The PDK used here is IHP SG13G2 with a modified .lib file: the timing, capacitance and power values were changed, while the .lef, .gds and wire RC files are unchanged. All results below are for the modified .lib, and differ from what the original PDK gives.

## src/rtl/in_port_arbiter.sv

```systemverilog
// in_port_arbiter: round-robin scheduler that shares the single cache write
// path among all input modules. A granted port keeps the grant for its whole
// packet, and its beats, destination and source index are forwarded on one
// registered bus.
// Optional feature: define ARB_TIMEOUT_EN to enable the grant watchdog. When
// enabled, a port that is granted but stays silent for TIMEOUT cycles loses its
// grant, and timeout_err pulses for one cycle.
module in_port_arbiter #(
  parameter int PORT_NUM   = 16,
  parameter int DATA_WIDTH = 32,
  parameter int WIDTH_SEL  = $clog2(PORT_NUM),
  parameter int TIMEOUT    = 1024
) (
  input  logic                            clk,
  input  logic                            rst_n,
  input  logic [PORT_NUM-1:0]             req,
  input  logic [PORT_NUM-1:0]             in_vld,
  input  logic [PORT_NUM-1:0]             in_eop,
  input  logic [PORT_NUM*DATA_WIDTH-1:0]  in_data,
  input  logic [PORT_NUM*WIDTH_SEL-1:0]   in_rx,
  input  logic                            cache_full,
  output logic [PORT_NUM-1:0]             gnt,
  output logic                            full_out,
  output logic                            out_vld,
  output logic                            out_sop,
  output logic                            out_eop,
  output logic [DATA_WIDTH-1:0]           out_data,
  output logic [WIDTH_SEL-1:0]            out_rx,
  output logic [WIDTH_SEL-1:0]            out_tx,
  output logic                            timeout_err
);

  typedef enum logic [1:0] {IDLE, GRANT, XFER} state_e;

  state_e                  state_q, state_d;
  logic [WIDTH_SEL-1:0]    rrPtr_q, rrPtr_d;
  logic [WIDTH_SEL-1:0]    cur_q, cur_d;
  logic [PORT_NUM-1:0]     gnt_q, gnt_d;
  logic                    outVld_q, outVld_d;
  logic                    outSop_q, outSop_d;
  logic                    outEop_q, outEop_d;
  logic [DATA_WIDTH-1:0]   outData_q, outData_d;
  logic [WIDTH_SEL-1:0]    outRx_q, outRx_d;
  logic [WIDTH_SEL-1:0]    outTx_q, outTx_d;
  logic                    timeoutErr_d;

  logic                    winnerValid;
  logic [WIDTH_SEL-1:0]    winner;
  logic                    curVld;
  logic                    curEop;
  logic [DATA_WIDTH-1:0]   curData;
  logic [WIDTH_SEL-1:0]    curRx;
  logic [WIDTH_SEL-1:0]    nextPtr;
  logic                    startGrant;
  logic                    timeoutHit;

  assign curVld     = in_vld[cur_q];
  assign curEop     = in_eop[cur_q];
  assign curData    = in_data[cur_q*DATA_WIDTH +: DATA_WIDTH];
  assign curRx      = in_rx[cur_q*WIDTH_SEL +: WIDTH_SEL];
  assign nextPtr    = (cur_q == WIDTH_SEL'(PORT_NUM-1)) ? '0 : cur_q + 1'b1;
  assign startGrant = (|req) && !cache_full;
  assign full_out   = cache_full;

  // Pick the first requesting port at or above rrPtr, wrapping back to port 0.
  always_comb begin
    int idx;
    winnerValid = 1'b0;
    winner      = '0;
    idx         = 0;
    for (int k = 0; k < PORT_NUM; k++) begin
      idx = int'(rrPtr_q) + k;
      if (idx >= PORT_NUM) idx = idx - PORT_NUM;
      if (!winnerValid && req[idx]) begin
        winnerValid = 1'b1;
        winner      = WIDTH_SEL'(idx);
      end
    end
  end

`ifdef ARB_TIMEOUT_EN
  localparam int TW = $clog2(TIMEOUT+1);
  logic [TW-1:0] timer_q;
  logic          timeoutErr_q;

  assign timeoutHit  = (state_q != IDLE) && !curVld && (timer_q == TW'(TIMEOUT-1));
  assign timeout_err = timeoutErr_q;

  // Watchdog counts silent cycles while a grant is held, cleared by every beat.
  always_ff @(posedge clk or negedge rst_n) begin
    if (!rst_n) begin
      timer_q      <= '0;
      timeoutErr_q <= 1'b0;
    end else begin
      timeoutErr_q <= timeoutErr_d;
      if (state_q == IDLE || curVld) timer_q <= '0;
      else                           timer_q <= timer_q + 1'b1;
    end
  end
`else
  assign timeoutHit  = 1'b0;
  assign timeout_err = 1'b0;
`endif

  // State register.
  always_ff @(posedge clk or negedge rst_n) begin
    if (!rst_n) state_q <= IDLE;
    else        state_q <= state_d;
  end

  // Next-state logic: hold the grant until the eop beat (or a watchdog revoke).
  always_comb begin
    state_d = state_q;
    case (state_q)
      IDLE:  if (startGrant) state_d = GRANT;
      GRANT: begin
        if (curVld)          state_d = curEop ? IDLE : XFER;
        else if (timeoutHit) state_d = IDLE;
      end
      XFER: begin
        if (curVld && curEop) state_d = IDLE;
        else if (timeoutHit)  state_d = IDLE;
      end
      default: state_d = IDLE;
    endcase
  end

  // Output/datapath next values: grant vector, pointers and the forwarded beat.
  always_comb begin
    gnt_d        = gnt_q;
    cur_d        = cur_q;
    rrPtr_d      = rrPtr_q;
    outVld_d     = 1'b0;
    outSop_d     = 1'b0;
    outEop_d     = 1'b0;
    outData_d    = outData_q;
    outRx_d      = outRx_q;
    outTx_d      = outTx_q;
    timeoutErr_d = 1'b0;
    case (state_q)
      IDLE: begin
        gnt_d = '0;
        if (startGrant && winnerValid) begin
          gnt_d[winner] = 1'b1;
          cur_d         = winner;
        end
      end
      GRANT, XFER: begin
        if (curVld) begin
          outVld_d  = 1'b1;
          outSop_d  = (state_q == GRANT);
          outEop_d  = curEop;
          outData_d = curData;
          if (state_q == GRANT) begin
            outRx_d = curRx;
            outTx_d = cur_q;
          end
          if (curEop) begin
            gnt_d   = '0;
            rrPtr_d = nextPtr;
          end
        end else if (timeoutHit) begin
          gnt_d        = '0;
          rrPtr_d      = nextPtr;
          timeoutErr_d = 1'b1;
        end
      end
      default: gnt_d = '0;
    endcase
  end

  // Datapath registers; reset drops any packet in flight without an eop.
  always_ff @(posedge clk or negedge rst_n) begin
    if (!rst_n) begin
      rrPtr_q   <= '0;
      cur_q     <= '0;
      gnt_q     <= '0;
      outVld_q  <= 1'b0;
      outSop_q  <= 1'b0;
      outEop_q  <= 1'b0;
      outData_q <= '0;
      outRx_q   <= '0;
      outTx_q   <= '0;
    end else begin
      rrPtr_q   <= rrPtr_d;
      cur_q     <= cur_d;
      gnt_q     <= gnt_d;
      outVld_q  <= outVld_d;
      outSop_q  <= outSop_d;
      outEop_q  <= outEop_d;
      outData_q <= outData_d;
      outRx_q   <= outRx_d;
      outTx_q   <= outTx_d;
    end
  end

  assign gnt      = gnt_q;
  assign out_vld  = outVld_q;
  assign out_sop  = outSop_q;
  assign out_eop  = outEop_q;
  assign out_data = outData_q;
  assign out_rx   = outRx_q;
  assign out_tx   = outTx_q;

endmodule

```

## config.mk

```make
export PLATFORM = ihp-sg13g2
export DESIGN_NAME = in_port_arbiter
export DESIGN_NICKNAME = d
export VERILOG_FILES = /design/src/rtl/in_port_arbiter.sv
export SDC_FILE = /design/constraint.sdc
export NUM_CORES = 1
export LEC_CHECK = 0
export BUFFER_PORTS_ARGS = -buffer_cell sg13g2_buf_2
export CAP_MARGIN = 30
export CORE_AREA = 24 24 231 234
export DETAILED_ROUTE_END_ITERATION = 10
export DIE_AREA = 0 0 255 258
export LIB_FILES = /design/modified/sg13g2_stdcell_typ_1p20V_25C.lib
export PLACE_DENSITY = 0.79
export SYNTH_ARGS = -nofsm -noshare
export SYNTH_HDL_FRONTEND = slang
export SYNTH_SLANG_ARGS = --single-unit
```

## constraint.sdc

```tcl
create_clock -name clk -period 2.2 [get_ports clk]
set_clock_uncertainty 0.1 [all_clocks]
set_input_delay 0.22 -clock clk [delete_from_list [all_inputs] [get_ports clk]]
set_output_delay 0.22 -clock clk [all_outputs]
set_load 0.02 [all_outputs]
```

## ihp-sg13g2_excerpts/config.mk

```make
# From ihp-sg13g2/config.mk (excerpt)
# A value set with ?= is a default, which the design's own settings replace.
export DONT_USE_CELLS += \
sg13g2_lgcp_1 \
sg13g2_sighold \
sg13g2_slgcp_1 \
sg13g2_dfrbp_2
export MIN_ROUTING_LAYER    ?= Metal2
export MAX_ROUTING_LAYER    ?= Metal5
```

## ihp-sg13g2_excerpts/tech.lef

```lef
# From ihp-sg13g2/lef/sg13g2_tech.lef (excerpt)
LAYER Metal1
  TYPE ROUTING ;
  DIRECTION HORIZONTAL ;
  PITCH 0.42 ;
  WIDTH 0.16 ;
END Metal1
LAYER Metal2
  TYPE ROUTING ;
  DIRECTION VERTICAL ;
  PITCH 0.48 ;
  WIDTH 0.20 ;
END Metal2
LAYER Metal3
  TYPE ROUTING ;
  DIRECTION HORIZONTAL ;
  PITCH 0.42 ;
  WIDTH 0.20 ;
END Metal3
LAYER Metal4
  TYPE ROUTING ;
  DIRECTION VERTICAL ;
  PITCH 0.48 ;
  WIDTH 0.20 ;
END Metal4
LAYER Metal5
  TYPE ROUTING ;
  DIRECTION HORIZONTAL ;
  PITCH 0.42 ;
  WIDTH 0.20 ;
END Metal5
# From ihp-sg13g2/lef/sg13g2_stdcell.lef (excerpt)
SITE CoreSite
  CLASS CORE ;
  SIZE 0.48 BY 3.78 ;
END CoreSite
```

## ihp-sg13g2_excerpts/setRC.tcl

```tcl
# From ihp-sg13g2/setRC.tcl (excerpt)
# kohm/um and pF/um, for estimates until the routed wires are extracted.
set_layer_rc -layer Metal2 -resistance 2.53519E-03 -capacitance 1.69121E-04
set_layer_rc -layer Metal3 -resistance 1.54329E-03 -capacitance 1.82832E-04
set_layer_rc -layer Metal4 -resistance 6.31424E-04 -capacitance 1.66454E-04
set_layer_rc -layer Metal5 -resistance 6.84051E-04 -capacitance 8.57431E-05
set_wire_rc -signal -resistance 2.07259E-03 -capacitance 1.73072E-04
set_wire_rc -clock -resistance 2.48603E-03 -capacitance 1.44812E-04
```

## ihp-sg13g2_excerpts/modified/cells.lib

```liberty
/* modified .lib: these are not the original PDK's values */
/* Excerpt of the modified library that the flow read. Cells: for some kinds of gate, the type with
   the most total area after synthesis of run 1. It also covers part of the worst setup path after
   synthesis of run 1. Delay tables are given for some arcs of that path, cut to the rows and
   columns near its slews and loads. Where several tables fit an arc's edges, the slowest sets its
   delay; tables that set no delay on this path are left out. The other tables are samples, cut to
   their first index points. Everything else is left out. */
/* /design/modified/sg13g2_stdcell_typ_1p20V_25C.lib (modified) */
library (sg13g2_stdcell_typ_1p20V_25C) {
  delay_model : table_lookup;
  capacitive_load_unit (1,pf);
  leakage_power_unit : "1pW";
  time_unit : "1ns";
  voltage_unit : "1V";
  input_threshold_pct_fall : 50;
  input_threshold_pct_rise : 50;
  nom_voltage : 1.2;
  output_threshold_pct_fall : 50;
  output_threshold_pct_rise : 50;
  slew_lower_threshold_pct_fall : 20;
  slew_lower_threshold_pct_rise : 20;
  slew_upper_threshold_pct_fall : 80;
  slew_upper_threshold_pct_rise : 80;
  power_lut_template (POWER_7x7ds1) {
    variable_1 : input_transition_time;
    variable_2 : total_output_net_capacitance;
  }
  lu_table_template (TIMING_DELAY_7x7ds1) {
    variable_1 : input_net_transition;
    variable_2 : total_output_net_capacitance;
  }
  power_lut_template (passive_POWER_7x1ds1) {
    variable_1 : input_transition_time;
  }
  cell (sg13g2_a21o_1) {
    area : 12.7008;
    cell_leakage_power : 102.892;
    pin (X) {
      direction : "output";
      function : "((A1*A2)+B1)";
    }
    pin (A1) {
      direction : "input";
      capacitance : 0.00225559;
      rise_capacitance : 0.00224928;
      fall_capacitance : 0.00226191;
    }
    pin (A2) {
      direction : "input";
      capacitance : 0.00233009;
      rise_capacitance : 0.00236665;
      fall_capacitance : 0.00229352;
    }
    pin (B1) {
      direction : "input";
      capacitance : 0.00218425;
      rise_capacitance : 0.00223765;
      fall_capacitance : 0.00213087;
    }
  }
  cell (sg13g2_a221oi_1) {
    area : 14.5152;
    pin (Y) {
      direction : "output";
      function : "!((A1*A2)+(B1*B2)+C1)";
      timing () {
        related_pin : "B2";
        timing_sense : negative_unate;
        timing_type : combinational;
        when : "(A1 * !A2 * B1 * !C1)";
        cell_rise (TIMING_DELAY_7x7ds1) {
          index_1 ("0.0186, 0.0966, 0.174");
          index_2 ("0.001, 0.0234");
          values ( \
            "0.125583, 0.359073", \
            "0.159432, 0.39498", \
            "0.184262, 0.426279" \
          );
        }
      }
    }
    pin (A1) {
      direction : "input";
      capacitance : 0.00246224;
      rise_capacitance : 0.00244124;
      fall_capacitance : 0.00248324;
    }
    pin (A2) {
      direction : "input";
      capacitance : 0.00249205;
      rise_capacitance : 0.00253213;
      fall_capacitance : 0.00245198;
    }
    pin (B1) {
      direction : "input";
      capacitance : 0.00242736;
      rise_capacitance : 0.00242045;
      fall_capacitance : 0.00243427;
    }
    pin (B2) {
      direction : "input";
      capacitance : 0.00250709;
      rise_capacitance : 0.00256076;
      fall_capacitance : 0.00245343;
    }
    pin (C1) {
      direction : "input";
      capacitance : 0.0023704;
      rise_capacitance : 0.0024347;
      fall_capacitance : 0.0023061;
    }
  }
  cell (sg13g2_and2_1) {
    area : 9.072;
    cell_leakage_power : 72.9333;
    pin (X) {
      direction : "output";
      function : "(A*B)";
      timing () {
        related_pin : "A";
        timing_sense : positive_unate;
        timing_type : combinational;
        cell_rise (TIMING_DELAY_7x7ds1) {
          index_1 ("0.0186, 0.0966");
          index_2 ("0.001, 0.0234, 0.039");
          values ( \
            "0.0417674, 0.0851017, 0.112635", \
            "0.0620469, 0.105994, 0.133479" \
          );
        }
      }
    }
    pin (A) {
      direction : "input";
      capacitance : 0.00264426;
      rise_capacitance : 0.00264614;
      fall_capacitance : 0.00264237;
    }
    pin (B) {
      direction : "input";
      capacitance : 0.00263756;
      rise_capacitance : 0.00269308;
      fall_capacitance : 0.00258205;
    }
  }
  cell (sg13g2_buf_1) {
    area : 7.2576;
    cell_leakage_power : 73.9124;
    pin (X) {
      direction : "output";
      function : "A";
      internal_power () {
        related_pin : "A";
        rise_power (POWER_7x7ds1) {
          index_1 ("0.0186, 0.0966, 0.174");
          index_2 ("0.001, 0.0234, 0.039");
          values ( \
            "0.00691445, 0.00741055, 0.00739781", \
            "0.00658609, 0.00699272, 0.00708565", \
            "0.00663206, 0.00693036, 0.00694079" \
          );
        }
      }
    }
    pin (A) {
      direction : "input";
      capacitance : 0.00205968;
      rise_capacitance : 0.00208638;
      fall_capacitance : 0.00203299;
    }
  }
  cell (sg13g2_buf_16) {
    area : 45.36;
    pin (X) {
      direction : "output";
      function : "A";
      timing () {
        related_pin : "A";
        timing_sense : positive_unate;
        timing_type : combinational;
        cell_rise (TIMING_DELAY_7x7ds1) {
          index_1 ("0.0186, 0.0966");
          index_2 ("0.001, 0.3744");
          values ( \
            "0.0425369, 0.0987559", \
            "0.0711436, 0.12827" \
          );
        }
      }
    }
    pin (A) {
      direction : "input";
      capacitance : 0.0155154;
      rise_capacitance : 0.0157756;
      fall_capacitance : 0.0152552;
    }
  }
  cell (sg13g2_dfrbpq_1) {
    area : 48.9888;
    cell_leakage_power : 270.573;
    pin (Q) {
      direction : "output";
      function : "IQ";
      timing () {
        related_pin : "CLK";
        timing_sense : non_unate;
        timing_type : rising_edge;
        cell_rise (TIMING_DELAY_7x7ds1) {
          index_1 ("0.0186, 0.0966");
          index_2 ("0.001, 0.0234, 0.039");
          values ( \
            "0.184448, 0.261436, 0.312549", \
            "0.228782, 0.306448, 0.357698" \
          );
        }
      }
    }
    pin (CLK) {
      direction : "input";
      capacitance : 0.00232653;
      rise_capacitance : 0.00249425;
      fall_capacitance : 0.00213085;
      internal_power () {
        rise_power (passive_POWER_7x1ds1) {
          index_1 ("0.0186, 0.0966, 0.174");
          values ( \
            "0.0129248, 0.0124728, 0.0125037" \
          );
        }
      }
    }
    pin (D) {
      direction : "input";
      capacitance : 0.00119248;
      rise_capacitance : 0.00118401;
      fall_capacitance : 0.00120096;
    }
    pin (RESET_B) {
      direction : "input";
      capacitance : 0.00427279;
      rise_capacitance : 0.00428114;
      fall_capacitance : 0.00426584;
    }
    ff (IQ,IQN) {
      clear : "RESET_B'";
      clocked_on : "CLK";
      next_state : "D";
    }
  }
  cell (sg13g2_inv_1) {
    area : 5.4432;
    cell_leakage_power : 47.2524;
    pin (Y) {
      direction : "output";
      function : "!(A)";
      timing () {
        related_pin : "A";
        timing_sense : negative_unate;
        timing_type : combinational;
        cell_rise (TIMING_DELAY_7x7ds1) {
          index_1 ("0.0186, 0.0966");
          index_2 ("0.001, 0.0234");
          values ( \
            "0.0133671, 0.055183", \
            "0.0258917, 0.0827964" \
          );
        }
      }
    }
    pin (A) {
      direction : "input";
      capacitance : 0.00309685;
      rise_capacitance : 0.00315274;
      fall_capacitance : 0.00304097;
    }
  }
  cell (sg13g2_mux2_1) {
    area : 18.144;
    pin (X) {
      direction : "output";
      function : "(!S*A0)+(S*A1)";
      timing () {
        related_pin : "S";
        timing_sense : negative_unate;
        timing_type : combinational;
        when : "(A0 * !A1)";
        cell_fall (TIMING_DELAY_7x7ds1) {
          index_1 ("0.0186, 0.0966");
          index_2 ("0.001, 0.0234");
          values ( \
            "0.0928667, 0.137138", \
            "0.115235, 0.159458" \
          );
        }
      }
    }
    pin (A0) {
      direction : "input";
      capacitance : 0.00222444;
      rise_capacitance : 0.00225841;
      fall_capacitance : 0.00219046;
    }
    pin (A1) {
      direction : "input";
      capacitance : 0.00230769;
      rise_capacitance : 0.00234152;
      fall_capacitance : 0.00227386;
    }
    pin (S) {
      direction : "input";
      capacitance : 0.00404025;
      rise_capacitance : 0.00407727;
      fall_capacitance : 0.00400322;
    }
  }
  cell (sg13g2_mux4_1) {
    area : 38.1024;
    cell_leakage_power : 395.229;
    pin (X) {
      direction : "output";
      function : "(A0*(!S0*!S1))+(A1*(S0*!S1))+(A2*(!S0*S1))+(A3*(S0*S1))";
      internal_power () {
        related_pin : "S1";
        rise_power (POWER_7x7ds1) {
          index_1 ("0.0186, 0.0966, 0.174");
          index_2 ("0.001, 0.0234, 0.039");
          values ( \
            "0.0119727, 0.0124544, 0.012528", \
            "0.0124451, 0.0130286, 0.0130669", \
            "0.0128829, 0.0133242, 0.0134402" \
          );
        }
      }
    }
    pin (A0) {
      direction : "input";
      capacitance : 0.00222592;
      rise_capacitance : 0.0022607;
      fall_capacitance : 0.00219114;
    }
    pin (A1) {
      direction : "input";
      capacitance : 0.00220779;
      rise_capacitance : 0.00224044;
      fall_capacitance : 0.00217515;
    }
    pin (A2) {
      direction : "input";
      capacitance : 0.00222484;
      rise_capacitance : 0.00225824;
      fall_capacitance : 0.00219144;
    }
    pin (A3) {
      direction : "input";
      capacitance : 0.00227425;
      rise_capacitance : 0.00230671;
      fall_capacitance : 0.00224178;
    }
    pin (S0) {
      direction : "input";
      capacitance : 0.00659902;
      rise_capacitance : 0.00786453;
      fall_capacitance : 0.00533352;
    }
    pin (S1) {
      direction : "input";
      capacitance : 0.00401444;
      rise_capacitance : 0.00405864;
      fall_capacitance : 0.00397024;
    }
  }
  cell (sg13g2_nand2_1) {
    area : 7.2576;
    cell_leakage_power : 38.9979;
    pin (Y) {
      direction : "output";
      function : "!(A*B)";
    }
    pin (A) {
      direction : "input";
      capacitance : 0.00300137;
      rise_capacitance : 0.00304475;
      fall_capacitance : 0.00295799;
    }
    pin (B) {
      direction : "input";
      capacitance : 0.00309724;
      rise_capacitance : 0.00321987;
      fall_capacitance : 0.00297461;
    }
  }
  cell (sg13g2_nand3_1) {
    area : 9.072;
    pin (Y) {
      direction : "output";
      function : "!(A*B*C)";
      timing () {
        related_pin : "C";
        timing_sense : negative_unate;
        timing_type : combinational;
        cell_fall (TIMING_DELAY_7x7ds1) {
          index_1 ("0.0186, 0.0966, 0.174");
          index_2 ("0.001, 0.0234");
          values ( \
            "0.0411488, 0.138609", \
            "0.0596829, 0.161109", \
            "0.0719201, 0.180132" \
          );
        }
      }
    }
    pin (A) {
      direction : "input";
      capacitance : 0.00299496;
      rise_capacitance : 0.00303237;
      fall_capacitance : 0.00295755;
    }
    pin (B) {
      direction : "input";
      capacitance : 0.00312987;
      rise_capacitance : 0.00323951;
      fall_capacitance : 0.00302023;
    }
    pin (C) {
      direction : "input";
      capacitance : 0.00309834;
      rise_capacitance : 0.00322426;
      fall_capacitance : 0.00297241;
    }
  }
  cell (sg13g2_nor2_1) {
    area : 7.2576;
    cell_leakage_power : 43.1202;
    pin (Y) {
      direction : "output";
      function : "!(A+B)";
    }
    pin (A) {
      direction : "input";
      capacitance : 0.00322312;
      rise_capacitance : 0.00319291;
      fall_capacitance : 0.00325333;
    }
    pin (B) {
      direction : "input";
      capacitance : 0.0030942;
      rise_capacitance : 0.00317234;
      fall_capacitance : 0.00301606;
    }
  }
  cell (sg13g2_nor3_2) {
    area : 16.3296;
    pin (Y) {
      direction : "output";
      function : "!(A+B+C)";
      timing () {
        related_pin : "B";
        timing_sense : negative_unate;
        timing_type : combinational;
        cell_rise (TIMING_DELAY_7x7ds1) {
          index_1 ("0.0186, 0.0966, 0.174");
          index_2 ("0.001, 0.0468, 0.078");
          values ( \
            "0.0659915, 0.274783, 0.414778", \
            "0.0910285, 0.304458, 0.445006", \
            "0.105881, 0.331168, 0.471985" \
          );
        }
      }
    }
    pin (A) {
      direction : "input";
      capacitance : 0.00610527;
      rise_capacitance : 0.00603554;
      fall_capacitance : 0.006175;
    }
    pin (B) {
      direction : "input";
      capacitance : 0.00609691;
      rise_capacitance : 0.00609516;
      fall_capacitance : 0.00609865;
    }
    pin (C) {
      direction : "input";
      capacitance : 0.00590616;
      rise_capacitance : 0.00608774;
      fall_capacitance : 0.00572457;
    }
  }
  cell (sg13g2_o21ai_1) {
    area : 9.072;
    cell_leakage_power : 117.775;
    pin (Y) {
      direction : "output";
      function : "!((A1+A2)*B1)";
      timing () {
        related_pin : "A1";
        timing_sense : negative_unate;
        timing_type : combinational;
        cell_rise (TIMING_DELAY_7x7ds1) {
          index_1 ("0.0186, 0.0966");
          index_2 ("0.001, 0.0234");
          values ( \
            "0.0534732, 0.178902", \
            "0.0762786, 0.204826" \
          );
        }
      }
    }
    pin (A1) {
      direction : "input";
      capacitance : 0.00401214;
      rise_capacitance : 0.00412237;
      fall_capacitance : 0.00390191;
    }
    pin (A2) {
      direction : "input";
      capacitance : 0.00397531;
      rise_capacitance : 0.00419777;
      fall_capacitance : 0.00375286;
    }
    pin (B1) {
      direction : "input";
      capacitance : 0.00381946;
      rise_capacitance : 0.00392655;
      fall_capacitance : 0.00371237;
    }
  }
  cell (sg13g2_or2_1) {
    area : 9.072;
    cell_leakage_power : 121.789;
    pin (X) {
      direction : "output";
      function : "(A+B)";
      timing () {
        related_pin : "A";
        timing_sense : positive_unate;
        timing_type : combinational;
        cell_rise (TIMING_DELAY_7x7ds1) {
          index_1 ("0.0186, 0.0966, 0.174");
          index_2 ("0.001, 0.0234, 0.039");
          values ( \
            "0.0434024, 0.0942026, 0.127646", \
            "0.0720184, 0.123222, 0.156706", \
            "0.0904727, 0.142345, 0.175798" \
          );
        }
      }
    }
    pin (A) {
      direction : "input";
      capacitance : 0.00237;
      rise_capacitance : 0.00236093;
      fall_capacitance : 0.00237906;
    }
    pin (B) {
      direction : "input";
      capacitance : 0.00220524;
      rise_capacitance : 0.002255;
      fall_capacitance : 0.00215546;
    }
  }
  cell (sg13g2_tielo) {
    area : 7.2576;
    cell_leakage_power : 59.5834;
    pin (L_LO) {
      direction : "output";
      function : "0";
    }
  }
  cell (sg13g2_xnor2_1) {
    area : 14.5152;
    cell_leakage_power : 130.494;
    pin (Y) {
      direction : "output";
      function : "!(A^B)";
      timing () {
        related_pin : "A";
        timing_sense : non_unate;
        timing_type : combinational;
        cell_rise (TIMING_DELAY_7x7ds1) {
          index_1 ("0.0186, 0.0966, 0.174");
          index_2 ("0.001, 0.0234");
          values ( \
            "0.0435169, 0.149132", \
            "0.0655502, 0.174866", \
            "0.0792378, 0.197094" \
          );
        }
      }
    }
    pin (A) {
      direction : "input";
      capacitance : 0.00668993;
      rise_capacitance : 0.00672943;
      fall_capacitance : 0.00665043;
    }
    pin (B) {
      direction : "input";
      capacitance : 0.00605509;
      rise_capacitance : 0.00608044;
      fall_capacitance : 0.00602974;
    }
  }
}
```

Results with the modified .lib:
* Yosys cells after proc, flatten, opt, wreduce, memory -nomap -nowiden
Index checks and enable logic that the tools add are counted.
** Cells by class
- $lt $le $gt $ge :: 35
- Add/sub/neg operators :: 32
- Shift-type cells :: 2
- Reduce and logical (&&, ||, !) cells :: 44
- Muxes and demuxes :: 120
- Equality and inequality tests :: 8
** Operator list (count)
- $lt 32x6->1 const B :: 16
- $mux 32 :: 16
- $shiftx 512x10->32 :: 1
- $sub 5x5->6 const B :: 15
- $mux 4 :: 19
- $ge 5x5->1 const B :: 15
- $bmux 1 s4 :: 18
- $shiftx 64x7->4 :: 1
- $mux 1 :: 57
- $mux 16 :: 3
- $add 4x4->5 const B :: 8
- $pmux 16 s2 :: 1
- $add 4x3->5 const B :: 4
- $logic_and 1x1->1 :: 19
- $logic_not 1->1 :: 16
- $reduce_or 16->1 :: 1
- $add 4x2->5 const B :: 2
- $lt 4x5->1 const B :: 2
- $ne 2x2->1 const B :: 5
- $reduce_and 3->1 :: 3
- $mux 2 :: 4
- $pmux 2 s3 :: 1
- $reduce_and 2->1 :: 3
- $sub 4x5->6 const B :: 1
- other kinds (10) :: 10
** Word-level totals
- Register bits :: 69
- Output and inout bits :: 61
- Bits of input ports :: 627
- Logic and storage cells :: 251

* Depth between registers and ports, before layout
Gate-level depths: netlist of run 1.
- Depth after elaboration :: 57
- Mapped depth :: 20
- Mapped depth without buffers :: 10

* Least setup slack after synthesis of run 1
Ideal clock, no wire load.
- Kind :: register -> register
- Start :: register rrPtr_q[1]
- End :: register gnt_q[10], in the netlist gnt[10]
- Data arrival time :: 1.888 ns
- Data required time :: 1.961 ns
- Setup time :: 0.139 ns
- Stages on the path, launching flop included :: 20
- Period minus slack after synthesis :: 2.127 ns
- Path slack :: 0.073 ns
- Buffers on the path :: 9
- Path through :: dfrbpq_1 -> buf_16 -> mux2_1 -> buf_4 -> a221oi_1 -> buf_2 -> nand3_1 -> buf_2 -> a21oi_2 -> nand3_1 -> buf_4 -> nor3_2 -> buf_8 -> a221oi_1 -> buf_1 -> a21o_1 -> buf_8 -> a221oi_1 -> buf_2 -> a21o_1
** Between the ends
- Word-level cells in the longest chain between the ends :: 57
- Elaborated cells between the ends (all ways) :: 181
- Those cells by class :: add/sub (31); order compare (18); mux (100); reduce/logical (32)
** RTL lines
- start: declaration :: line 36 : logic [WIDTH_SEL-1:0] rrPtr_q, rrPtr_d;
- start signal: assignment :: line 185 : rrPtr_q <= rrPtr_d;
- parallel branches: the longest is 55 deep, another holds $sub 5x5->6
- $mux 16 * :: line 143 : if (startGrant && winnerValid) begin
- $pmux 16 s2 * :: line 140 : case (state_q)
- end signal: assignment :: line 187 : gnt_q <= gnt_d;
- end: declaration :: line 38 : logic [PORT_NUM-1:0] gnt_q, gnt_d;
Mark *: on every way between the ends. The select of a mux whose other input is x is not followed.
A chain may end at the register's enable or synchronous reset.

* Worst setup path after layout of run 1
- Start :: register rrPtr_q[0]
- End :: register gnt_q[5], in the netlist gnt[5]
Same word-level chain as after synthesis.

* The excerpt's cells in the synthesized netlist of run 1
** Cells by type
- mux4_1 :: count 214, area of all instances 8153.9 um^2
- dfrbpq_1 :: count 69, area of all instances 3380.2 um^2
- mux2_1 :: count 61, area of all instances 1106.8 um^2
- buf_1 :: count 88, area of all instances 638.7 um^2
- buf_16 :: count 10, area of all instances 453.6 um^2
- a21o_1 :: count 30, area of all instances 381.0 um^2
- o21ai_1 :: count 37, area of all instances 335.7 um^2
- nand2_1 :: count 46, area of all instances 333.8 um^2
- and2_1 :: count 35, area of all instances 317.5 um^2
- a221oi_1 :: count 20, area of all instances 290.3 um^2
- xnor2_1 :: count 13, area of all instances 188.7 um^2
- nor2_1 :: count 24, area of all instances 174.2 um^2
- nand3_1 :: count 18, area of all instances 163.3 um^2
- inv_1 :: count 17, area of all instances 92.5 um^2
- nor3_2 :: count 4, area of all instances 65.3 um^2
- or2_1 :: count 7, area of all instances 63.5 um^2
- tielo :: count 1, area of all instances 7.3 um^2
- other types (26) :: count 196, area of all instances 2417.9 um^2
- all cells :: count 890, area of all instances 18564.3 um^2

* Worst setup path after synthesis of run 1, arc by arc
Ideal clock, no wire load.
** Start of the path
- Kind :: register -> register
- Launch clock arrival :: 0.0000 ns
** Arc by arc
- dfrbpq_1 :: timing arc CLK->Q, transitions rise->rise, input slew 0.0000 ns, output load 0.0158 pF, cell delay 0.2246 ns
- buf_16 :: timing arc A->X, transitions rise->rise, input slew 0.0872 ns, output load 0.0432 pF, cell delay 0.0741 ns
- mux2_1 :: timing arc S->X, transitions rise->fall, input slew 0.0211 ns, output load 0.0032 pF, cell delay 0.0980 ns
- buf_4 :: timing arc A->X, transitions fall->fall, input slew 0.0241 ns, output load 0.0109 pF, cell delay 0.0546 ns
- a221oi_1 :: timing arc A2->Y, transitions fall->rise, input slew 0.0181 ns, output load 0.0024 pF, cell delay 0.1534 ns
- buf_2 :: timing arc A->X, transitions rise->rise, input slew 0.1172 ns, output load 0.0090 pF, cell delay 0.0855 ns
- nand3_1 :: timing arc C->Y, transitions rise->fall, input slew 0.0263 ns, output load 0.0023 pF, cell delay 0.0488 ns
- buf_2 :: timing arc A->X, transitions fall->fall, input slew 0.0340 ns, output load 0.0123 pF, cell delay 0.0634 ns
- a21oi_2 :: timing arc A1->Y, transitions fall->rise, input slew 0.0247 ns, output load 0.0122 pF, cell delay 0.0914 ns
- nand3_1 :: timing arc C->Y, transitions rise->fall, input slew 0.0930 ns, output load 0.0032 pF, cell delay 0.0689 ns
- buf_4 :: timing arc A->X, transitions fall->fall, input slew 0.0413 ns, output load 0.0298 pF, cell delay 0.0710 ns
- nor3_2 :: timing arc B->Y, transitions fall->rise, input slew 0.0289 ns, output load 0.0079 pF, cell delay 0.1010 ns
- buf_8 :: timing arc A->X, transitions rise->rise, input slew 0.0913 ns, output load 0.0225 pF, cell delay 0.0757 ns
- a221oi_1 :: timing arc B1->Y, transitions rise->fall, input slew 0.0213 ns, output load 0.0020 pF, cell delay 0.0599 ns
- buf_1 :: timing arc A->X, transitions fall->fall, input slew 0.0782 ns, output load 0.0120 pF, cell delay 0.0800 ns
- a21o_1 :: timing arc A2->X, transitions fall->fall, input slew 0.0362 ns, output load 0.0077 pF, cell delay 0.1484 ns
- buf_8 :: timing arc A->X, transitions fall->fall, input slew 0.0482 ns, output load 0.0104 pF, cell delay 0.0612 ns
- a221oi_1 :: timing arc B2->Y, transitions fall->rise, input slew 0.0157 ns, output load 0.0024 pF, cell delay 0.1391 ns
- buf_2 :: timing arc A->X, transitions rise->rise, input slew 0.1172 ns, output load 0.0092 pF, cell delay 0.0857 ns
- a21o_1 :: timing arc A2->X, transitions rise->rise, input slew 0.0266 ns, output load 0.0012 pF, cell delay 0.1038 ns
** End of the path
- Data arrival time :: 1.8884 ns
- Data required time :: 1.9610 ns
- Path slack :: 0.0726 ns

Results with the modified .lib:
==> results.toml, run 1 <==
[flow_run]
cap_violations = 0

[logic_synthesis]
seq_area_frac_synth = 0.182
synth.avg_cell_area_um2 = 20.9
yosysWarningCount = 1
post_synth_inst_count = 890
ys_types = 43
synth_fp_nets = 1517
post_synth_instance_area_mm2 = 0.0186
synth_seq_cells = 69

[power]
power_per_cell_area_mw_per_mm2 = 785
vdd_ir_drop_max_uv = 14400
p_leak_nw = 1160
power.total_w = 0.0204

[critical_path]
ff2ff_path_depth = 15
crit_required_ns = 2.17
cp_top_family = "compound AO/OA/AOI/OAI gates"
critical_path.cell_chain = "buf_4 > buf_4 > buf_4 > nor2b_1 > a22oi_1 > buf_1 > nand4_1 > nand2b_1 > a21o_1 > a221oi_1 > buf_1 > a221oi_1 > a21o_1 > nor3_2 > a21o_1"
slowest_stage = "sg13g2_dfrbpq_2"
max_stage_delay_ns = 0.24
number_of_buffer_and_inverter_stages_on_the_critical_path = 5
worstSetupPathType = "register to register"
startpoint_type = "register"
critPathArrivalTime_ns = 2.24
critical_path.max_fanout = 8
setup.worst_path.end_class = "register"
crit_cells = 15

[clock_network]
cts_buffers = 17
cts_tree = "done"
clock_tree.htree_level_count = 4
worst_skew_pair.late_latency_ns = 0.22
clock_transition_time_at_the_flip_flop_clock_pins_of_the_worst_setup_and_hold_paths_ns = 0.02
cts-root-to-sink-buffers = 2
cts.hold.buffers_added = 0
cts_root_buffer = "sg13g2_buf_8"
numClockSinks = 69

[die]
rows = 54
placeableCoreArea_mm2 = 0.0422
nWellTaps = 0
die-area_mm2 = 0.0658
die_x_um = 255
die_y_um = 258
initial_core_util = 0.440
ioPinCount = 688

[timing]
setup_viol_count_final = 12
final-max-slew-violation-count = 0
setup_repair_after_global_routing_missed_its_margin = "yes"
fin_crit_ns = 2.27
finalHoldWorstSlack_ns = 0.116
period_share = 1.03
finalHoldViolations = 0
slew_headroom = 0.859
max_fanout_violation_count = 1
fmax_mhz = 441
timing_worst_slew_pin_value_ns = 0.353
timing.final.ws_setup_ns = -0.0669

[placed_design]
gp_congestion = 0.799
place.port_buffers = 686
post-dp-hpwl_um = 76200

[global_route]
grt_first_pass_wirelength_um = 113000
number_of_global_route_vias_before_repair = 12000
grt_remaining_overflow = 0
grt_usage = 0.162
grt_max_degree = 17
grt_antenna_before_repair = 0

[route]
vias = 12200
iter_0_drt_violations = 1105
avgViaCountPerCell = 7.13
post-route-drc-count = 0
drt.antenna.violating_nets = 0
wire_per_inst_um = 50.2
drt_pass1_iterations = 5
route.final.wire_length_um = 86000

[finish]
antenna_cells_inserted = 0
nNetsFinal = 2332
layout-drive-gt1-share = 0.481
flow.area_growth_from_synthesis_pct = 39.8

[status]
result_of_the_run = "complete, but fails checks"
failed_checks = "fanout limit, setup timing"

[worst_hold_path]
holdCritPathClass = "input port to async pin"
[stage by stage]
step	TNS [ns]	worst slack (ns)	cell area [um^2]	std cells	util
after global routing	-2.02	-0.188	26000	1714	0.615
after global placement	0	0.00180	24600	1655	0.583
after detailed placement	-0.493	-0.0639	24600	1655	0.583
final	-0.370	-0.0669	26000	1714	0.615
after CTS	-0.00987	-0.00987	25600	1692	0.606
after floorplan	0	0.0726	18600	890	-
[worst reg2reg max path, delay by kind of cell (launching register included)]
family / cells / stage delay (ns)
flip-flops: 1 / 0.24
AO/OA/AOI/OAI: 6 / 0.96
buffers and inverters: 5 / 0.45
AND/OR/NAND/NOR: 4 / 0.39
[kinds of logic (layout without fill, tap and decap cells)]
logic type / after synthesis / in the layout / synth area share
multiplexers: 280 / 280 / 0.504
AND/OR/NAND/NOR: 214 / 214 / 0.109
buffers and inverters: 168 / 992 / 0.108
AO/OA/AOI/OAI: 144 / 144 / 0.0850
flip-flops: 69 / 69 / 0.182
XOR/XNOR: 14 / 14 / 0.0109
other: 1 / 1 / 0.000391
[cells in the mapped netlist (all sizes together)]
cell | count | area share
a21o | 30 | 0.021
a21oi | 39 | 0.020
nand4 | 9 | 0.0053
and4 | 5 | 0.0040
dfrbpq | 69 | 0.18
nor3 | 9 | 0.0060
xor2 | 1 | 0.00078
mux2 | 66 | 0.065
xnor2 | 13 | 0.010
a22oi | 18 | 0.011
nand2b | 14 | 0.0068
or3 | 2 | 0.0014
nor2 | 26 | 0.011
mux4 | 214 | 0.44
nand2 | 47 | 0.019
buf | 149 | 0.10
o21ai | 37 | 0.018
or2 | 7 | 0.0034
nand3 | 18 | 0.0088
nor4 | 10 | 0.0070
a221oi | 20 | 0.016
and2 | 36 | 0.018
tielo | 1 | 0.00039
nand3b | 6 | 0.0041
and3 | 3 | 0.0021
inv | 19 | 0.0058
nor2b | 17 | 0.0095
or4 | 5 | 0.0041
[worst paths after layout]
check	startpoint	endpoint	slack (ns)
setup / recovery	rrPtr_q[0]	gnt[5]	-0.07
hold / removal	rst_n	out_sop	0.12
setup reg to reg	rrPtr_q[0]	gnt[5]	-0.07
hold reg to reg	gnt[9]	gnt[9]	0.20
max in group asynchronous	rst_n	out_data[2]	1.31
min in group clk	gnt[9]	gnt[9]	0.20
[placed cells by master, fill, tap and decap left out, drive strengths merged, types with 5 or more instances in the layout]
cell,n
nor2,26
nor2b,17
xnor2,13
nand2,47
or2,7
nand2b,14
a21o,30
nand3b,6
a21oi,39
nor4,10
mux4,214
nand4,9
or4,5
inv,19
nand3,18
buf,973
dfrbpq,69
and2,36
mux2,66
o21ai,37
nor3,9
a22oi,18
and4,5
a221oi,20
[registers in the layout, indices dropped and copies added, names as in the netlist]
name,cells
out_data,32
gnt,16
cur_q,4
out_rx,4
out_tx,4
rrPtr_q,4
state_q,2
out_eop,1
out_sop,1
out_vld,1
[area by class of cell]
cell class	instances	area (um^2)
sequential	69	3390
timing repair buffer	945	8350
fill	2061	16300
tie	1	7.26
clock buffer	28	849
inverter	19	111
multi-input combinational	652	13300
[report_power, final]
group	total [W]	internal (W)	switching, W
clock network	0.00187	0.00142	0.000446
logic	0.0153	0.00978	0.00549
registers	0.00325	0.00299	0.000260
[repair_timing]
item,CTS,global route
endpoints found under the setup margin,12,20
gates cloned,0,0
resized for setup,9,49
setup buffers,9,24
pin swaps,11,40
[metal layers]
| layer | share of wire | wire length [um] | up-vias | GRT usage |
|---|---|---|---|---|
| Metal2 | 0.50 | 42900 | 5881 | 0.409 |
| Metal4 | 0.080 | 6840 | 16 | 0.0163 |
| Metal1 | - | - | 5466 | - |
| Metal3 | 0.42 | 36100 | 857 | 0.245 |
| Metal5 | 0.0020 | 173 | - | 0 |
(Power assumes the default switching activity.)
==> run 2: changes to the inputs <==
--- a/config.mk
+++ b/config.mk
@@ -12,6 +12,7 @@
 export DIE_AREA = 0 0 255 258
 export LIB_FILES = /design/modified/sg13g2_stdcell_typ_1p20V_25C.lib
 export PLACE_DENSITY = 0.79
+export SETUP_SLACK_MARGIN = 0.3
 export SYNTH_ARGS = -nofsm -noshare
 export SYNTH_HDL_FRONTEND = slang
 export SYNTH_SLANG_ARGS = --single-unit
Results with the modified .lib:
==> run 2 against run 1 <==
The flow still finishes with violations (fanout limit, setup timing). Wire length grew 2.3%. Non-clock buffer count up 48. Count of clock-buffer cells in the layout is 4 higher. Fmax down 0.93%. Register-to-register slack got worse by 0.02 ns. Hold slack gained 0.0092 ns. Total power grew 4.5%. Via count rose by 3.7%. Critical path depth grew 1. Critical path type unchanged.
==> results.toml, run 2 (synthesis results as in run 1) <==
[die]
die_x_um = 255
die-area_mm2 = 0.0658
nWellTaps = 0
initial_core_util = 0.440
rows = 54
placeableCoreArea_mm2 = 0.0422
die_y_um = 258
ioPinCount = 688

[route]
iter_0_drt_violations = 1398
route.final.wire_length_um = 88000
dr_wl_metal3_um = 35900
wire_per_inst_um = 49.8
avgViaCountPerCell = 7.18
drt_pass1_iterations = 5
wirelength_metal2_um = 44100
metal4WireLength_um = 7610
vias = 12700
drt.antenna.violating_nets = 0
post-route-drc-count = 0

[clock_network]
cts_root_buffer = "sg13g2_buf_8"
worst_skew_pair.late_latency_ns = 0.21
cts_buffers = 17
clock_tree.htree_level_count = 4
cts_tree = "done"
numClockSinks = 69
clock_transition_time_at_the_flip_flop_clock_pins_of_the_worst_setup_and_hold_paths_ns = 0.02
cts-root-to-sink-buffers = 2

[critical_path]
ff2ff_path_depth = 16
worstSetupPathType = "register to register"
crit-reg2reg-launch = "rrPtr_q[0]"
setup.worst_path.end_class = "register"
critical_path.max_fanout = 6
crit_required_ns = 2.17
critical_path.startpoint = "rrPtr_q[0]"
startpoint_type = "register"
r2r_path_end = "gnt[10]"
setup.worst_path.end = "gnt[10]"
critPathArrivalTime_ns = 2.26
setup.reg_to_reg.worst_slack_ns = -0.09

[timing]
final-max-slew-violation-count = 0
setup_repair_after_global_routing_missed_its_margin = "yes"
fin_crit_ns = 2.29
timing.final.ws_setup_ns = -0.0882
slew_headroom = 0.859
fmax_mhz = 437
max_fanout_violation_count = 1
setup_viol_count_final = 13
finalHoldViolations = 0
timing_worst_slew_pin_value_ns = 0.354
setup_tns_ns = -0.702
period_share = 1.04
finalHoldWorstSlack_ns = 0.126

[finish]
layout-drive-gt1-share = 0.489
fillers = 1983
layout.cells.most_common = "sg13g2_buf_2"
largest_reg_flops = 32
antenna_cells_inserted = 0
layout.cells.most_common_list = "sg13g2_buf_2 (749), sg13g2_buf_1 (230), sg13g2_mux4_1 (214), sg13g2_dfrbpq_1 (65), sg13g2_mux2_1 (59)"
flow.area_growth_from_synthesis_pct = 43.5
nNetsFinal = 2380

[placed_design]
place.port_buffers = 686
gp_congestion = 0.799
post-dp-hpwl_um = 76000

[status]
failed_checks = "fanout limit, setup timing"
result_of_the_run = "complete, but fails checks"

[global_route]
metal4_usage = 0.0194
grt_first_pass_wirelength_um = 115000
grt_busiest_layer = "Metal2"
number_of_global_route_vias_before_repair = 12300
grtUsagemetal3 = 0.244
grt_antenna_before_repair = 0
grtUsagemetal2 = 0.420
grt_remaining_overflow = 0
grt_usage = 0.165
grt_max_degree = 17

[worst_hold_path]
holdCritPathClass = "input port to async pin"

[power]
power_switching_w = 0.00653
comb_power_share = 0.758
seq_power_share = 0.154
switching_share = 0.306
vdd_ir_drop_max_uv = 14500
p_leak_nw = 1130
internal_power_w = 0.0148
power_per_cell_area_mw_per_mm2 = 800
pwr-share-clk = 0.088

[flow_run]
cap_violations = 0
[run 2: changes by cell type in the layout (fill, tap and decap cells not counted), moves of 4 or more]
cell            change
sg13g2_and2_2       +4
sg13g2_buf_8        +8
sg13g2_and2_1       -4
sg13g2_buf_2       +10
sg13g2_a21oi_2      +4
sg13g2_a21oi_1      -4
sg13g2_buf_4        +4
sg13g2_buf_1       +29
[run 2: repair_timing]
| action | 4_1_cts | 5_1_grt |
|---|---|---|
| setup endpoints to repair | 20 | 24 |
| resized for setup | 68 | 32 |
| hold buffers | 0 | 0 |
| setup buffers | 64 | 22 |
| pin swaps | 47 | 33 |
[run 2: area by class of cell]
cell class                 count  area [um^2]  share of cell area
clock buffer                  32          878              0.0330
sequential                    69         3390               0.127
timing repair buffer         993         8910               0.335
inverter                      19          107             0.00402
tie                            1         7.26            0.000272
multi-input combinational    652        13300               0.501
[run 2: stage by stage]
stage / area, um^2 / total power (W) / utilization / worst slack, ns / cells
global placement: 24600 / 0.0175 / 0.583 / 0.0381 / 1648
global route: 26600 / 0.0221 / 0.631 / -0.135 / 1766
floorplan: 18600 / 0.0153 / - / 0.136 / 890
finish: 26600 / 0.0213 / 0.631 / -0.0882 / 1766
detailed placement: 24600 / 0.0178 / 0.583 / -0.0597 / 1648
CTS: 26300 / 0.0206 / 0.624 / 0.0923 / 1744
[run 2: worst max-delay path, cell delays in order (launching register included)]
cell and delay (ns):
sg13g2_dfrbpq_2 0.25, sg13g2_buf_2 0.08, sg13g2_buf_8 0.06, sg13g2_nand3_1 0.05, sg13g2_buf_4 0.07, sg13g2_xnor2_1 0.11, sg13g2_buf_1 0.09, sg13g2_a21oi_2 0.09
sg13g2_buf_1 0.07, sg13g2_a21oi_1 0.13, sg13g2_nor3_2 0.11, sg13g2_a221oi_1 0.13, sg13g2_a221oi_1 0.29, sg13g2_a22oi_1 0.17, sg13g2_buf_2 0.10, sg13g2_nor2b_2 0.09
sg13g2_a21o_1 0.15
[run 2: how the worst min path moves through the flow]
stage               slack [ns]            to  cells past startpoint    from
floorplan                 0.23      cur_q[0]                      0   rst_n
global placement          0.19        gnt[0]                      2  gnt[0]
detailed placement        0.19        gnt[9]                      2  gnt[9]
CTS                       0.08  out_data[30]                      1   rst_n
global route              0.08  out_data[30]                      1   rst_n
finish                    0.13  out_data[30]                      1   rst_n
[run 2: power by group through the flow]
stage	Sequential [W]	Clock, W	Combinational [W]
detailed placement	0.00326	0	0.0145
CTS	0.00327	0.00190	0.0154
global route	0.00332	0.00196	0.0168
global placement	0.00325	0	0.0143
floorplan	0.00341	0	0.0119
finish	0.00327	0.00188	0.0162
[run 2: routing by layer]
metal / up-vias / share of wire
Metal4: 29 / 0.086
Metal5: - / 0.0040
Metal1: 5572 / -
Metal3: 936 / 0.41
Metal2: 6138 / 0.50
==> run 3: changes to the inputs <==
--- a/config.mk
+++ b/config.mk
@@ -7,11 +7,13 @@
 export LEC_CHECK = 0
 export BUFFER_PORTS_ARGS = -buffer_cell sg13g2_buf_2
 export CAP_MARGIN = 30
-export CORE_AREA = 24 24 231 234
+export CELL_PAD_IN_SITES_DETAIL_PLACEMENT = 0
+export CELL_PAD_IN_SITES_GLOBAL_PLACEMENT = 1
+export CORE_AREA = 24 24 263 266
 export DETAILED_ROUTE_END_ITERATION = 10
-export DIE_AREA = 0 0 255 258
+export DIE_AREA = 0 0 287 290
 export LIB_FILES = /design/modified/sg13g2_stdcell_typ_1p20V_25C.lib
-export PLACE_DENSITY = 0.79
+export PLACE_DENSITY = 0.77
 export SETUP_SLACK_MARGIN = 0.3
 export SYNTH_ARGS = -nofsm -noshare
 export SYNTH_HDL_FRONTEND = slang
Results with the modified .lib:
==> run 3 against run 2 <==
The run still ends with fanout limit, setup timing unresolved. Critical path depth up 2. Count of clock-buffer cells in the layout unchanged. Global-route usage down 3.5 points. Largest power group unchanged. Sequential power barely moved. Fmax grew 2.7%. Total power is 1.4% lower. Final area fell by 1.0%.
==> results.toml, run 3 (synthesis results as in run 1) <==
[status]
result_of_the_run = "complete, but fails checks"
failed_checks = "fanout limit, setup timing"

[critical_path]
number_of_buffer_and_inverter_stages_on_the_critical_path = 8
cell_repeated_most_along_the_worst_path = "sg13g2_buf_2"
crit-reg2reg-launch = "rrPtr_q[1]"
ff2ff_path_depth = 18
startpoint_type = "register"
critical_path.cell_chain = "mux2_2 > a221oi_1 > buf_2 > nand4_1 > buf_2 > buf_1 > buf_1 > buf_2 > and2_2 > buf_8 > nor2_1 > a221oi_1 > buf_2 > a221oi_1 > a22oi_1 > buf_2 > nor2b_2 > a21o_1"
max_stage_delay_ns = 0.27
crit_required_ns = 2.17
setup.reg_to_reg.worst_slack_ns = -0.03
critical_path.max_fanout = 7
slowest_stage = "sg13g2_dfrbpq_2"
cp_top_family = "compound AO/OA/AOI/OAI gates"
critPathArrivalTime_ns = 2.19
worstSetupPathType = "register to register"
setup.worst_path.end_class = "register"
r2r_path_end = "gnt[14]"

[timing]
setup_viol_count_final = 7
fin_crit_ns = 2.23
max_fanout_violation_count = 1
finalHoldViolations = 0
timing_worst_slew_pin_value_ns = 0.293
slew_headroom = 0.883
timing.final.ws_setup_ns = -0.0271
final-max-slew-violation-count = 0
period_share = 1.01
finalHoldWorstSlack_ns = 0.136
setup_repair_after_global_routing_missed_its_margin = "yes"
fmax_mhz = 449

[finish]
nNetsFinal = 2360
layout.cells.most_common_list = "sg13g2_buf_2 (745), sg13g2_buf_1 (221), sg13g2_mux4_1 (214), sg13g2_dfrbpq_1 (64), sg13g2_mux2_1 (58)"
antenna_cells_inserted = 0
flow.area_growth_from_synthesis_pct = 42.0
largest_reg_flops = 32
layout.cells.most_common = "sg13g2_buf_2"
layout-drive-gt1-share = 0.486

[die]
rows = 63
die_y_um = 290
placeableCoreArea_mm2 = 0.0568
ioPinCount = 688
die-area_mm2 = 0.0832
nWellTaps = 0
initial_core_util = 0.327
die_x_um = 287

[placed_design]
post-place-ws_ns = -0.0299
place.port_buffers = 686
post-dp-hpwl_um = 77000
gp_congestion = 0.769

[global_route]
grt_max_degree = 17
grt_antenna_before_repair = 0
number_of_global_route_vias_before_repair = 12400
grt_usage = 0.130
grt_remaining_overflow = 0
grt_first_pass_wirelength_um = 115000

[power]
comb_power_share = 0.756
power_switching_w = 0.00638
switching_share = 0.304
p_leak_nw = 2030
vdd_ir_drop_max_uv = 20700
internal_power_w = 0.0146
seq_power_share = 0.154
pwr-share-clk = 0.090
power_per_cell_area_mw_per_mm2 = 797

[route]
vias = 11800
drt_pass1_iterations = 5
avgViaCountPerCell = 6.76
iter_0_drt_violations = 995
drt.antenna.violating_nets = 0
dr_wl_metal3_um = 37700
wire_per_inst_um = 49.4
metal4WireLength_um = 3910
post-route-drc-count = 0
route.final.wire_length_um = 86200
wirelength_metal2_um = 44300

[clock_network]
numClockSinks = 69
clock_tree.htree_level_count = 4
worst_skew_pair.late_latency_ns = 0.21
cts_buffers = 17
cts_tree = "done"
cts.hold.buffers_added = 0
cts_root_buffer = "sg13g2_buf_8"
cts-root-to-sink-buffers = 2
clock_transition_time_at_the_flip_flop_clock_pins_of_the_worst_setup_and_hold_paths_ns = 0.02

[worst_hold_path]
holdCritPathClass = "input port to async pin"

[flow_run]
cap_violations = 0
run 3: per-stage QoR:
| stage | util | instances | instance area [um^2] | power, W | TNS [ns] |
|---|---|---|---|---|---|
| floorplan | - | 890 | 18600 | 0.0153 | 0 |
| global placement | 0.435 | 1655 | 24700 | 0.0179 | -0.00402 |
| detailed placement | 0.435 | 1655 | 24700 | 0.0180 | -0.140 |
| CTS | 0.457 | 1714 | 26000 | 0.0204 | 0 |
| global route | 0.464 | 1746 | 26400 | 0.0220 | -1.22 |
| finish | 0.464 | 1746 | 26400 | 0.0210 | -0.0739 |
run 3: what timing repair did:
item,in CTS,in global routing
pin swaps,25,35
setup buffers,27,32
gates resized for setup,42,33
setup endpoints to repair,23,20
run 3: how the worst max path moves through the flow:
stage,endpoint,depth (start not counted),startpoint
4_1_cts,gnt[10],13,rrPtr_q[1]
3_3_place_gp,gnt[10],14,rrPtr_q[0]
6_report,gnt[14],18,rrPtr_q[1]
3_5_place_dp,gnt[10],14,rrPtr_q[1]
5_1_grt,gnt[14],18,rrPtr_q[1]
2_1_floorplan,gnt[10],16,rrPtr_q[0]
run 3: cell type report:
class | count | area, um^2
timing repair buffer | 973 | 8670
sequential | 69 | 3390
tie | 1 | 7.26
clock buffer | 32 | 878
multi-input combinational | 652 | 13300
fill | 3366 | 30400
inverter | 19 | 107
run 3: power groups by stage:
stage | Combinational, W | Sequential (W) | Clock [W]
floorplan | 0.0119 | 0.00341 | 0
global placement | 0.0146 | 0.00324 | 0
detailed placement | 0.0147 | 0.00325 | 0
CTS | 0.0152 | 0.00325 | 0.00192
global route | 0.0167 | 0.00331 | 0.00197
finish | 0.0159 | 0.00324 | 0.00189
run 3: layer usage:
layer | part of all wire | GRT usage | vias up
Metal1 | - | - | 5524
Metal2 | 0.51 | 0.314 | 5816
Metal5 | 0.0027 | 0.000955 | -
Metal4 | 0.045 | 0.00961 | 15
Metal3 | 0.44 | 0.207 | 454
